$ cat config.mk
export PLATFORM = asap7
export DESIGN_NAME = alu_arbiter
export DESIGN_NICKNAME = d
export VERILOG_FILES = /design/src/rtl/alu_arbiter.sv
export SDC_FILE = /design/constraint.sdc
export NUM_CORES = 1
export LEC_CHECK = 0
export ABC_AREA = 1
export BUFFER_PORTS_ARGS = -buffer_cell BUFx2_ASAP7_75t_R
export CAP_MARGIN = 15
export CORE_MARGIN = 2
export CORE_UTILIZATION = 29
export CORNER = TC
export CTS_CLUSTER_SIZE = 28
export DETAILED_ROUTE_END_ITERATION = 10
export GPL_ROUTABILITY_DRIVEN = 0
export HOLD_SLACK_MARGIN = 15.0
export SETUP_SLACK_MARGIN = 50.0
export SYNTH_ARGS = -nofsm -noshare
export SYNTH_HDL_FRONTEND = slang
export SYNTH_SLANG_ARGS = --single-unit
$ cat constraint.sdc
# times in ps, capacitances in fF
create_clock -name clk -period 472 [get_ports clk]
set_input_delay 47.2 -clock clk [delete_from_list [all_inputs] [get_ports clk]]
set_output_delay 47.2 -clock clk [all_outputs]
set_load 0.5 [all_outputs]
$ cat src/rtl/alu_arbiter.sv
// Round-robin arbiter that time-shares one combinational Alu between two
// requesters, with one operation in flight and a registered result handed back.
module alu_arbiter #(
  parameter int WIDTH = 32,
  parameter int CTRW  = 4
) (
  input  logic             clk,
  input  logic             reset,
  input  logic             req_valid_a,
  input  logic             req_valid_b,
  output logic             req_ready_a,
  output logic             req_ready_b,
  input  logic [WIDTH-1:0] req_input1_a,
  input  logic [WIDTH-1:0] req_input1_b,
  input  logic [WIDTH-1:0] req_input2_a,
  input  logic [WIDTH-1:0] req_input2_b,
  input  logic [CTRW-1:0]  req_aluCtr_a,
  input  logic [CTRW-1:0]  req_aluCtr_b,
  output logic             rsp_valid_a,
  output logic             rsp_valid_b,
  input  logic             rsp_ready_a,
  input  logic             rsp_ready_b,
  output logic [WIDTH-1:0] rsp_res,
  output logic             rsp_zero,
  output logic [WIDTH-1:0] alu_input1,
  output logic [WIDTH-1:0] alu_input2,
  output logic [CTRW-1:0]  alu_aluCtr,
  input  logic [WIDTH-1:0] alu_aluRes,
  input  logic             alu_zero,
  output logic             busy
);

  localparam logic [1:0] IDLE = 2'd0;
  localparam logic [1:0] EXEC = 2'd1;
  localparam logic [1:0] RESP = 2'd2;

  localparam logic SEL_A = 1'b0;
  localparam logic SEL_B = 1'b1;

  logic [1:0]       state;
  logic             last;
  logic             owner;
  logic [WIDTH-1:0] issueIn1;
  logic [WIDTH-1:0] issueIn2;
  logic [CTRW-1:0]  issueCtr;
  logic             grantA;
  logic             grantB;
  logic             rspDone;

  // On a contest the requester that was not served last wins.
  always_comb begin
    grantA = 1'b0;
    grantB = 1'b0;
    if (req_valid_a && req_valid_b) begin
      grantA = (last == SEL_B);
      grantB = (last == SEL_A);
    end else begin
      grantA = req_valid_a;
      grantB = req_valid_b;
    end
  end

  assign req_ready_a = (state == IDLE) && grantA;
  assign req_ready_b = (state == IDLE) && grantB;
  assign rsp_valid_a = (state == RESP) && (owner == SEL_A);
  assign rsp_valid_b = (state == RESP) && (owner == SEL_B);
  assign rspDone     = (state == RESP) && ((owner == SEL_A) ? rsp_ready_a : rsp_ready_b);
  assign busy        = (state != IDLE);

  assign alu_input1 = issueIn1;
  assign alu_input2 = issueIn2;
  assign alu_aluCtr = issueCtr;

  always_ff @(posedge clk or negedge reset) begin
    if (!reset) begin
      state    <= IDLE;
      last     <= SEL_B;
      owner    <= SEL_A;
      issueIn1 <= '0;
      issueIn2 <= '0;
      issueCtr <= '0;
      rsp_res  <= '0;
      rsp_zero <= 1'b0;
    end else begin
      case (state)
        IDLE: begin
          if (req_ready_a) begin
            issueIn1 <= req_input1_a;
            issueIn2 <= req_input2_a;
            issueCtr <= req_aluCtr_a;
            owner    <= SEL_A;
            state    <= EXEC;
          end else if (req_ready_b) begin
            issueIn1 <= req_input1_b;
            issueIn2 <= req_input2_b;
            issueCtr <= req_aluCtr_b;
            owner    <= SEL_B;
            state    <= EXEC;
          end
        end
        EXEC: begin
          rsp_res  <= alu_aluRes;
          rsp_zero <= alu_zero;
          state    <= RESP;
        end
        RESP: begin
          if (rspDone) begin
            last  <= owner;
            state <= IDLE;
          end
        end
        default: state <= IDLE;
      endcase
    end
  end

endmodule

==> metrics, run 1 <==
placed inst area=113.0 µm²; reported leakage power=91.10 nW; Setup TNS=0 ps; largest net degree at the start of global routing=71; yosys warns=1; filler instances=1,625; CP top delay family=buffers and inverters; Main synth FF type=DFFASRHQNx1; first-pass GRT wire length=4277 µm; Cell Chain, Critical Path=INVx1 -> NAND2x1 -> AOI21x1 -> BUFx3 -> BUFx2; CTS Sinks=105; total CTS buffers=9; area grow syn2layout=55.87%; Crit. End Element=output port; Least-Margin Pin Slew=317.6 ps; maximum VDD drop=0.005887 V; Distinct cells, synth=14; die area=452.4 µm²; nets=1,498; sequential area share after synthesis=0.4602; CP max stage cell=DFFASRHQNx1; total track usage=0.07443; Post-Synthesis Cells=685; Hold Path Class=primary input to asynchronous set/reset pin; post-route ant nets=0; Skew-Pair Late Insertion Delay=68 ps; I/O Pins=281; worst clock skew=4.503 ps; Pwr per Cell Area=12,670 mW/mm²; Period minus WS final=390.4 ps; fin. max-slew vios=0; PortBufs=280; Critical Path AT=343 ps; CP max FO=12; clock transition at the registers of the reported paths=33 ps; DRT Pass-1 Iters=4; CP startpoint kind=flop; clk root buf=BUFx4; Synth top area share=0.4602; CP Buf/Inv Count=3; maximum clock frequency=2.561 GHz; n_diodes=0; synth top area cells=DFFASRHQNx1, AOI21x1, OAI21x1; total number of vias=8,288; Die Span X=21.27 µm; dpl hpwl=1993 µm; wire length per cell=1.964 µm; #FFs+latches synth=105; Post-synth ARST share=1.000; global-route congestion overflow total=0; total chip power=0.001707 W; CTS tree=built; Critical Path RT=425 ps; vias in the first global route=7,706; Yosys top cell by area=DFFASRHQNx1; fin crit share=0.8271; Slew headroom=0.007532; Syn Area/Cell=0.1263 µm²; largest stage delay on the critical path=77 ps; drt via density=5.700; Starting Density=0.2961; drc violations=0; H-tree depth=3; max capacitance violation total=0; synth cell count leaders=INVx1, DFFASRHQNx1, NAND2x1; Post-Route Utilization=0.4615; cell area after layout=134.8 µm²; die height=21.27 µm; layout cell share with drive strength beyond 1=0.4398; mapped cell area=86.49 µm²; final setup vio count=0; unrepaired setup endpoints after global routing=no; Rows=63; Longest Clk Path Bufs=2; WL final=2855 µm; DRT iter0 DRCs=144; Setup CP Type=flop to output port; status=finished clean; Final Hold Fails=0; Std-Cell Core Area=292.1 µm²; most frequent cell after synthesis=INVx1
==> state kept, by name, summed over array words and instances (netlist names) <==
| register | count |
|---|---|
| rsp_res | 32 |
| last | 1 |
| state | 2 |
| alu_input2 | 32 |
| owner | 1 |
| rsp_zero | 1 |
| alu_aluCtr | 4 |
| alu_input1 | 32 |
==> where the power goes <==
part           switching (W)  internal (W)  total [W]
sequential         0.0000585      0.000467   0.000526
clock              0.0000958     0.0000563   0.000152
combinational       0.000543      0.000486    0.00103
==> cells by family (layout without fill, tap and decap cells) <==
| family | Yosys count | after routing | synth area share |
|---|---|---|---|
| buf+inv | 221 | 760 | 0.1286 |
| simple gates | 180 | 180 | 0.1827 |
| compound gates | 178 | 178 | 0.2279 |
| flops | 105 | 105 | 0.4602 |
| other cells | 1 | 105 | 0.0005057 |
==> area by class of cell <==
class,count,area (µm²),share of cell area
Clock buffer,11,1.298,0.009626
Clock inverter,5,0.4520,0.003353
Inverter,178,7.800,0.05786
Multi-Input combinational cell,358,35.52,0.2635
Sequential cell,105,39.80,0.2953
Tap cell,126,3.674,0.02725
Tie cell,105,4.593,0.03407
Timing Repair Buffer,566,41.67,0.3091
==> final timing paths <==
kind	from	end	slack, ps	depth (start not counted)
worst max-delay path	last	req_ready_a	82	5
worst min-delay path	reset	alu_input1[20]	20	3
worst max register to register	state[0]	alu_input2[16]	116	6
worst min register to register	rsp_res[1]	rsp_res[1]	76	2
max in group asynchronous	reset	rsp_res[15]	346	4
min in group clk	rsp_ready_a	last	24	5
==> layer usage <==
metal  wire, µm  track usage
M3         1273       0.1374
M6            0            0
M4          367      0.04121
M5          200      0.03625
M2         1013       0.1528
M7            0            0
==> worst reg2reg max path: cells and delay by family (launching register included) <==
family / cells / stage delay, ps
and+or+nand+nor: 2 / 178
DFF: 1 / 81
buffers and inverters: 3 / 68
AOI/OAI and AO/OA: 1 / 14
==> repair_timing <==
item | in CTS | in global routing
endpoints found under the hold margin | 145 | 27
hold buffers | 239 | 36
setup buffers | 0 | 0
gates resized for setup | 0 | 0
==> per-stage QoR <==
step,instances,setup slack (ps),hold WS [ps]
CTS,1418,75.89,-7.255
global route,1454,63.54,19.74
finish,1454,81.60,19.82
detailed placement,1163,160.1,71.33
global placement,1163,160.9,71.71
floorplan,789,229.4,20.53
==> cells in the final DEF (no fill, tap or decap), types with 2 or more instances in the layout <==
cell,Yosys,layout
DFFASRHQNx1,105,105
NAND2x1,73,73
NOR2x1,38,38
BUFx3,3,8
BUFx2,38,554
AND3x1,68,68
INVx1,177,177
INVx3,0,2
BUFx6f,2,4
AOI21x1,71,71
AO21x1,36,36
BUFx4,0,9
OAI21x1,71,71
TIEHIx1,1,105
(Power assumes the default switching activity.)
==> run 2: changes to the inputs <==
- clock period: 472 -> 320 ps (I/O delays scaled with it)
==> run 2 against run 1 <==
  * Combinational power up 49%
  * Routed wire length is 13% higher
  * Non-clock buffer count is 182 higher
  * Sequential share of layout area down 3.1 points
  * Clock power is 47% higher
  * Final area increased by 12%
  * Final cell count grew 13%
  * Core utilization is 5.4 points higher
  * Worst setup slack worse by 32 ps
  * Worst hold slack got worse by 2.5 ps
  * Die area stayed put
  * Via count increased by 13%
  * Critical path type unchanged
  * Largest cell class unchanged
==> metrics, run 2 (synthesis results as in run 1) <==
status=finished clean; vias in the first global route=8,062 (+4.6%); total CTS buffers=9 (unchanged); clock transition at the registers of the reported paths=34 ps (about the same); PortBufs=280 (unchanged); wire length per cell=1.974 µm (+0.55%); first-pass GRT wire length=4479 µm (+4.7%); CP max FO=2 (-10); die area=452.4 µm² (unchanged); drt via density=5.724 (+0.42%); GR Util M4=0.04172 (+0.0005109); CP startpoint kind=flop; WL final=3230 µm (+13%); highest-count cells in the layout ignoring fill and taps=BUFx2, INVx1, DFFASRHQNx1, TIEHIx1, NAND2x1; CTS tree=built; M2 usage=0.1571 (+0.004276); Setup TNS=0 ps (unchanged); Longest Clk Path Bufs=2 (unchanged); max capacitance violation total=0 (unchanged); largest net degree at the start of global routing=69 (-2.8%); fin crit share=0.8463; Critical Path RT=288 ps (-137 ps); CP max stage cell=DFFASRHQNx1; worst hold path depth=5; Crit. End Element=output port; n_diodes=0 (unchanged); Starting Density=0.2961 (unchanged); DRT Pass-1 Iters=3 (-1); unrepaired setup endpoints after global routing=yes; drc violations=0 (unchanged); Std-Cell Core Area=292.1 µm² (unchanged); worst clock skew=4.895 ps (+0.3921 ps); H-tree depth=3 (unchanged); DRT iter0 DRCs=122 (-15%); clk root buf=BUFx4; die height=21.27 µm (unchanged); nets=1,680 (+12%); placed inst area=113.7 µm² (+0.57%); Top Usage Layer GRT=M2; fin. max-slew vios=0 (unchanged); Slew headroom=0.5255 (+0.5180); total number of vias=9,365 (+13%); Critical Path AT=239 ps (-104 ps); cell area after layout=150.5 µm² (+12%); Rows=63 (unchanged); I/O Pins=281 (unchanged); reported leakage power=108.6 nW (+19%); routing usage on M3=0.1477 (+0.01031); Cell Chain, Critical Path=BUFx3 -> OAI21x1 -> NOR2x2 -> BUFx12f -> BUFx6f; final worst slack=49.18 ps (-32.42 ps); pre-CTS setup slack=58.45 ps (-101.7 ps); area grow syn2layout=73.99%; FF-to-FF path depth=7 (+1); total track usage=0.07770 (+0.003270); dpl hpwl=1984 µm (-0.46%); Setup CP Type=flop to output port; Least-Margin Pin Slew=151.8 ps (-165.8 ps); Hold Path Class=primary input to flop; largest stage delay on the critical path=70 ps (-6 ps); Skew-Pair Late Insertion Delay=68 ps (about the same); maximum clock frequency=3.693 GHz; Period minus WS final=270.8 ps; global-route congestion overflow total=0 (unchanged); layout cell share with drive strength beyond 1=0.5093 (+0.06951); CTS Sinks=105 (unchanged); Die Span X=21.27 µm (unchanged); Final Hold Fails=0 (unchanged); maximum VDD drop=0.006504 V (+10%); final setup vio count=0 (unchanged); post-route ant nets=0 (unchanged); Pwr per Cell Area=16,800 mW/mm² (+33%); most common cell after layout, fill and taps aside=BUFx2; WHS=17.35 ps (-2.465 ps); Post-Route Utilization=0.5152 (+0.05366)
## run 2: worst max-delay path, delay by kind of cell (launching register included)
kind                   cells  cell delay [ps]
flip-flops                 1               70
buffers and inverters      3               63
AO/OA/AOI/OAI              1               18
AND/OR/NAND/NOR            1               17
## run 2: area by class of cell
class	instances	area [µm²]
sequential	105	39.80
fill	1401	141.6
timing repair buffer	748	56.85
clock inverter	6	1.021
inverter	178	7.815
multi-input combinational	358	35.63
tap	126	3.674
tie	105	4.593
clock buffer	10	1.094
## run 2: per-layer routing
layer | wire length, µm | part of all wire
M5 | 223 | 0.069
M4 | 401 | 0.12
M7 | 0 | 0
M3 | 1506 | 0.47
M6 | 0 | 0
M2 | 1099 | 0.34
## run 2: timing repair
action                                  4_1_cts  5_1_grt
cloned                                        3        1
endpoints found under the hold margin       131       82
resized for setup                            12       15
hold buffers                                240      197
pin swaps                                     2        4
setup buffers                                11        3
endpoints found under the setup margin        3       87
## run 2: report_power, final
group	leakage (nW)	total (W)	internal [W]	switching, W
Sequential	18.6	0.000774	0.000689	0.0000856
Combinational	88.0	0.00153	0.000710	0.000820
Clock	2.04	0.000224	0.0000738	0.000151
## run 2: path summary, 6_finish.rpt
kind / endpoint / startpoint / slack [ps]
worst max-delay path: req_ready_b / last / 49
worst min-delay path: alu_input2[8] / req_input2_a[8] / 17
worst max register to register: alu_input1[4] / state[1] / 51
worst min register to register: alu_input1[27] / alu_input1[27] / 70
max in group asynchronous: last / reset / 192
min in group asynchronous: alu_input1[26] / reset / 25
## run 2: through the flow
step | cells | total power, W
2_1_floorplan | 789 | 0.001701
3_3_place_gp | 1165 | 0.002077
3_5_place_dp | 1165 | 0.002085
4_1_cts | 1435 | 0.002476
5_1_grt | 1636 | 0.002645
6_report | 1636 | 0.002528
==> run 3: changes to the inputs <==
- clock period: 320 -> 280 ps (I/O delays scaled with it)
==> run 3 against run 2 <==
  * Final area up 7.6%
  * Critical path type unchanged
  * Sequential share of layout area is 1.9 points lower
  * Sequential power increased by 17%
  * First-iteration DRC count up 33%
  * Core utilization is 3.9 points higher
  * Clock power is 3% higher
  * Worst setup slack lost 42 ps
  * Clock skew fell by 0.18 ps
  * Via count rose by 4.2%
  * Flip-flop and latch count stayed put
  * Die area stayed put
==> metrics, run 3 (synthesis results as in run 1) <==
die height=21.27 µm (unchanged); post-route insts no fill=1,680 (+2.7%); maximum VDD drop=0.006232 V (-4.2%); max capacitance violation total=0 (unchanged); status=finished clean; Slew headroom=0.5289 (+0.003331); drt via density=5.807 (+1.4%); Std-Cell Core Area=292.1 µm² (unchanged); maximum clock frequency=3.672 GHz; area grow syn2layout=87.22%; worst hold path depth=5 (unchanged); PortBufs=280 (unchanged); layout cell share with drive strength beyond 1=0.5425 (+0.03320); Hold Path Class=primary input to flop; Die Span X=21.27 µm (unchanged); Skew-Pair Late Insertion Delay=67 ps (about the same); wire length per cell=2.132 µm (+8.0%); Critical Path AT=244 ps (+6 ps); pre-CTS setup slack=33.56 ps (-24.90 ps); die area=452.4 µm² (unchanged); total CTS buffers=9 (unchanged); H-tree depth=3 (unchanged); Critical Path RT=252 ps (-36 ps); Least-Margin Pin Slew=150.8 ps (-1.066 ps); total number of vias=9,755 (+4.2%); WL final=3582 µm (+11%); fin. max-slew vios=0 (unchanged); post-route ant nets=0 (unchanged); Setup CP Type=flop to output port; most common cell after layout, fill and taps aside=BUFx2; final setup vio count=0 (unchanged); Longest Clk Path Bufs=2 (unchanged); cell area after layout=161.9 µm² (+7.6%); global-route congestion overflow total=0 (unchanged); largest net degree at the start of global routing=69 (unchanged); dpl hpwl=2023 µm (+2.0%); Starting Density=0.2961 (unchanged); highest-count cells in the layout ignoring fill and taps=BUFx2, INVx1, DFFASRHQNx1, TIEHIx1; CP startpoint kind=flop; FF-to-FF path depth=10 (+3); placed inst area=114.5 µm² (+0.76%); fin crit share=0.9727; Period minus WS final=272.4 ps; worst clock skew=4.718 ps (-0.1767 ps); drc violations=0 (unchanged); I/O Pins=281 (unchanged); clock transition at the registers of the reported paths=32 ps (-2 ps); Pwr per Cell Area=19,990 mW/mm² (+19%); DRT iter0 DRCs=162 (+33%); DRT Pass-1 Iters=4 (+1); total track usage=0.08082 (+0.003114); Crit. End Element=output port; first-pass GRT wire length=4622 µm (+3.2%); CP max FO=2 (unchanged); nets=1,726 (+2.7%); final worst slack=7.636 ps (-41.55 ps); clk root buf=BUFx4; Final Hold Fails=0 (unchanged); CTS tree=built; n_diodes=0 (unchanged); Rows=63 (unchanged); reported leakage power=129.9 nW (+20%); CTS Sinks=105 (unchanged); unrepaired setup endpoints after global routing=yes; vias in the first global route=8,058 (-0.050%); placed instance count=1,168 (+0.26%)
==> run 3: cell types whose count changed in the layout (fill, tap and decap cells not counted), moves of 5 or more <==
cell,delta
NOR2x1,-26
BUFx3,+5
BUFx12f,+28
BUFx6f,+6
NOR2x2,+26
==> run 3: final timing paths <==
check / start / to / slack, ps
setup / recovery: last / req_ready_b / 8
hold / removal: req_input2_a[12] / alu_input2[12] / 17
setup reg to reg: last / alu_input2[15] / 11
hold reg to reg: alu_input1[8] / alu_input1[8] / 69
max in group asynchronous: reset / last / 149
min in group asynchronous: reset / rsp_res[12] / 21
==> run 3: what timing repair did <==
action / 4_1_cts / 5_1_grt
setup endpoints to repair: 73 / 108
hold buffers: 247 / 195
gates resized for setup: 78 / 70
pin swaps: 3 / 57
setup buffers: 23 / 7
hold endpoints to repair: 131 / 101
gates cloned: 19 / 7
==> run 3: final cells by class <==
type / count / area, µm²
Sequential cell: 105 / 39.80
Clock buffer: 10 / 1.094
Clock inverter: 4 / 0.3645
Tie cell: 105 / 4.593
Timing Repair Buffer: 794 / 67.26
Fill cell: 1322 / 130.2
Multi-Input combinational cell: 358 / 37.27
Inverter: 178 / 7.873
Tap cell: 126 / 3.674
==> run 3: per-layer routing <==
| layer | vias up | GRT usage | routed length, µm |
|---|---|---|---|
| M1 | 3707 | - | - |
| M4 | 149 | 0.05015 | 553 |
| M2 | 5048 | 0.1774 | 1215 |
| M5 | 2 | 0.02702 | 173 |
| M6 | 0 | 0 | 0 |
| M3 | 849 | 0.1446 | 1639 |
| M7 | - | 0 | 0 |
==> run 3: power by group <==
part	switching [W]	internal (W)	total, W
clock network	0.000152	0.0000780	0.000230
registers	0.000119	0.000788	0.000907
logic	0.00104	0.00106	0.00210
==> run 3: worst max-delay path, stage by stage (launching register included) <==
cell	delay, ps
DFFASRHQNx1	66
BUFx3	25
OAI21x1	19
NOR2x2	19
BUFx24	29
BUFx6f	16
==> run 3: per-stage QoR <==
stage | utilization | power, W | setup TNS, ps | hold WS, ps
detailed placement | 0.3920 | 0.002409 | 0 | 44.47
global route | 0.5544 | 0.003374 | -4.516 | 15.53
global placement | 0.3920 | 0.002400 | 0 | 44.78
CTS | 0.4882 | 0.002994 | 0 | -7.544
finish | 0.5544 | 0.003238 | 0 | 16.56
floorplan | - | 0.001951 | 0 | 1.332
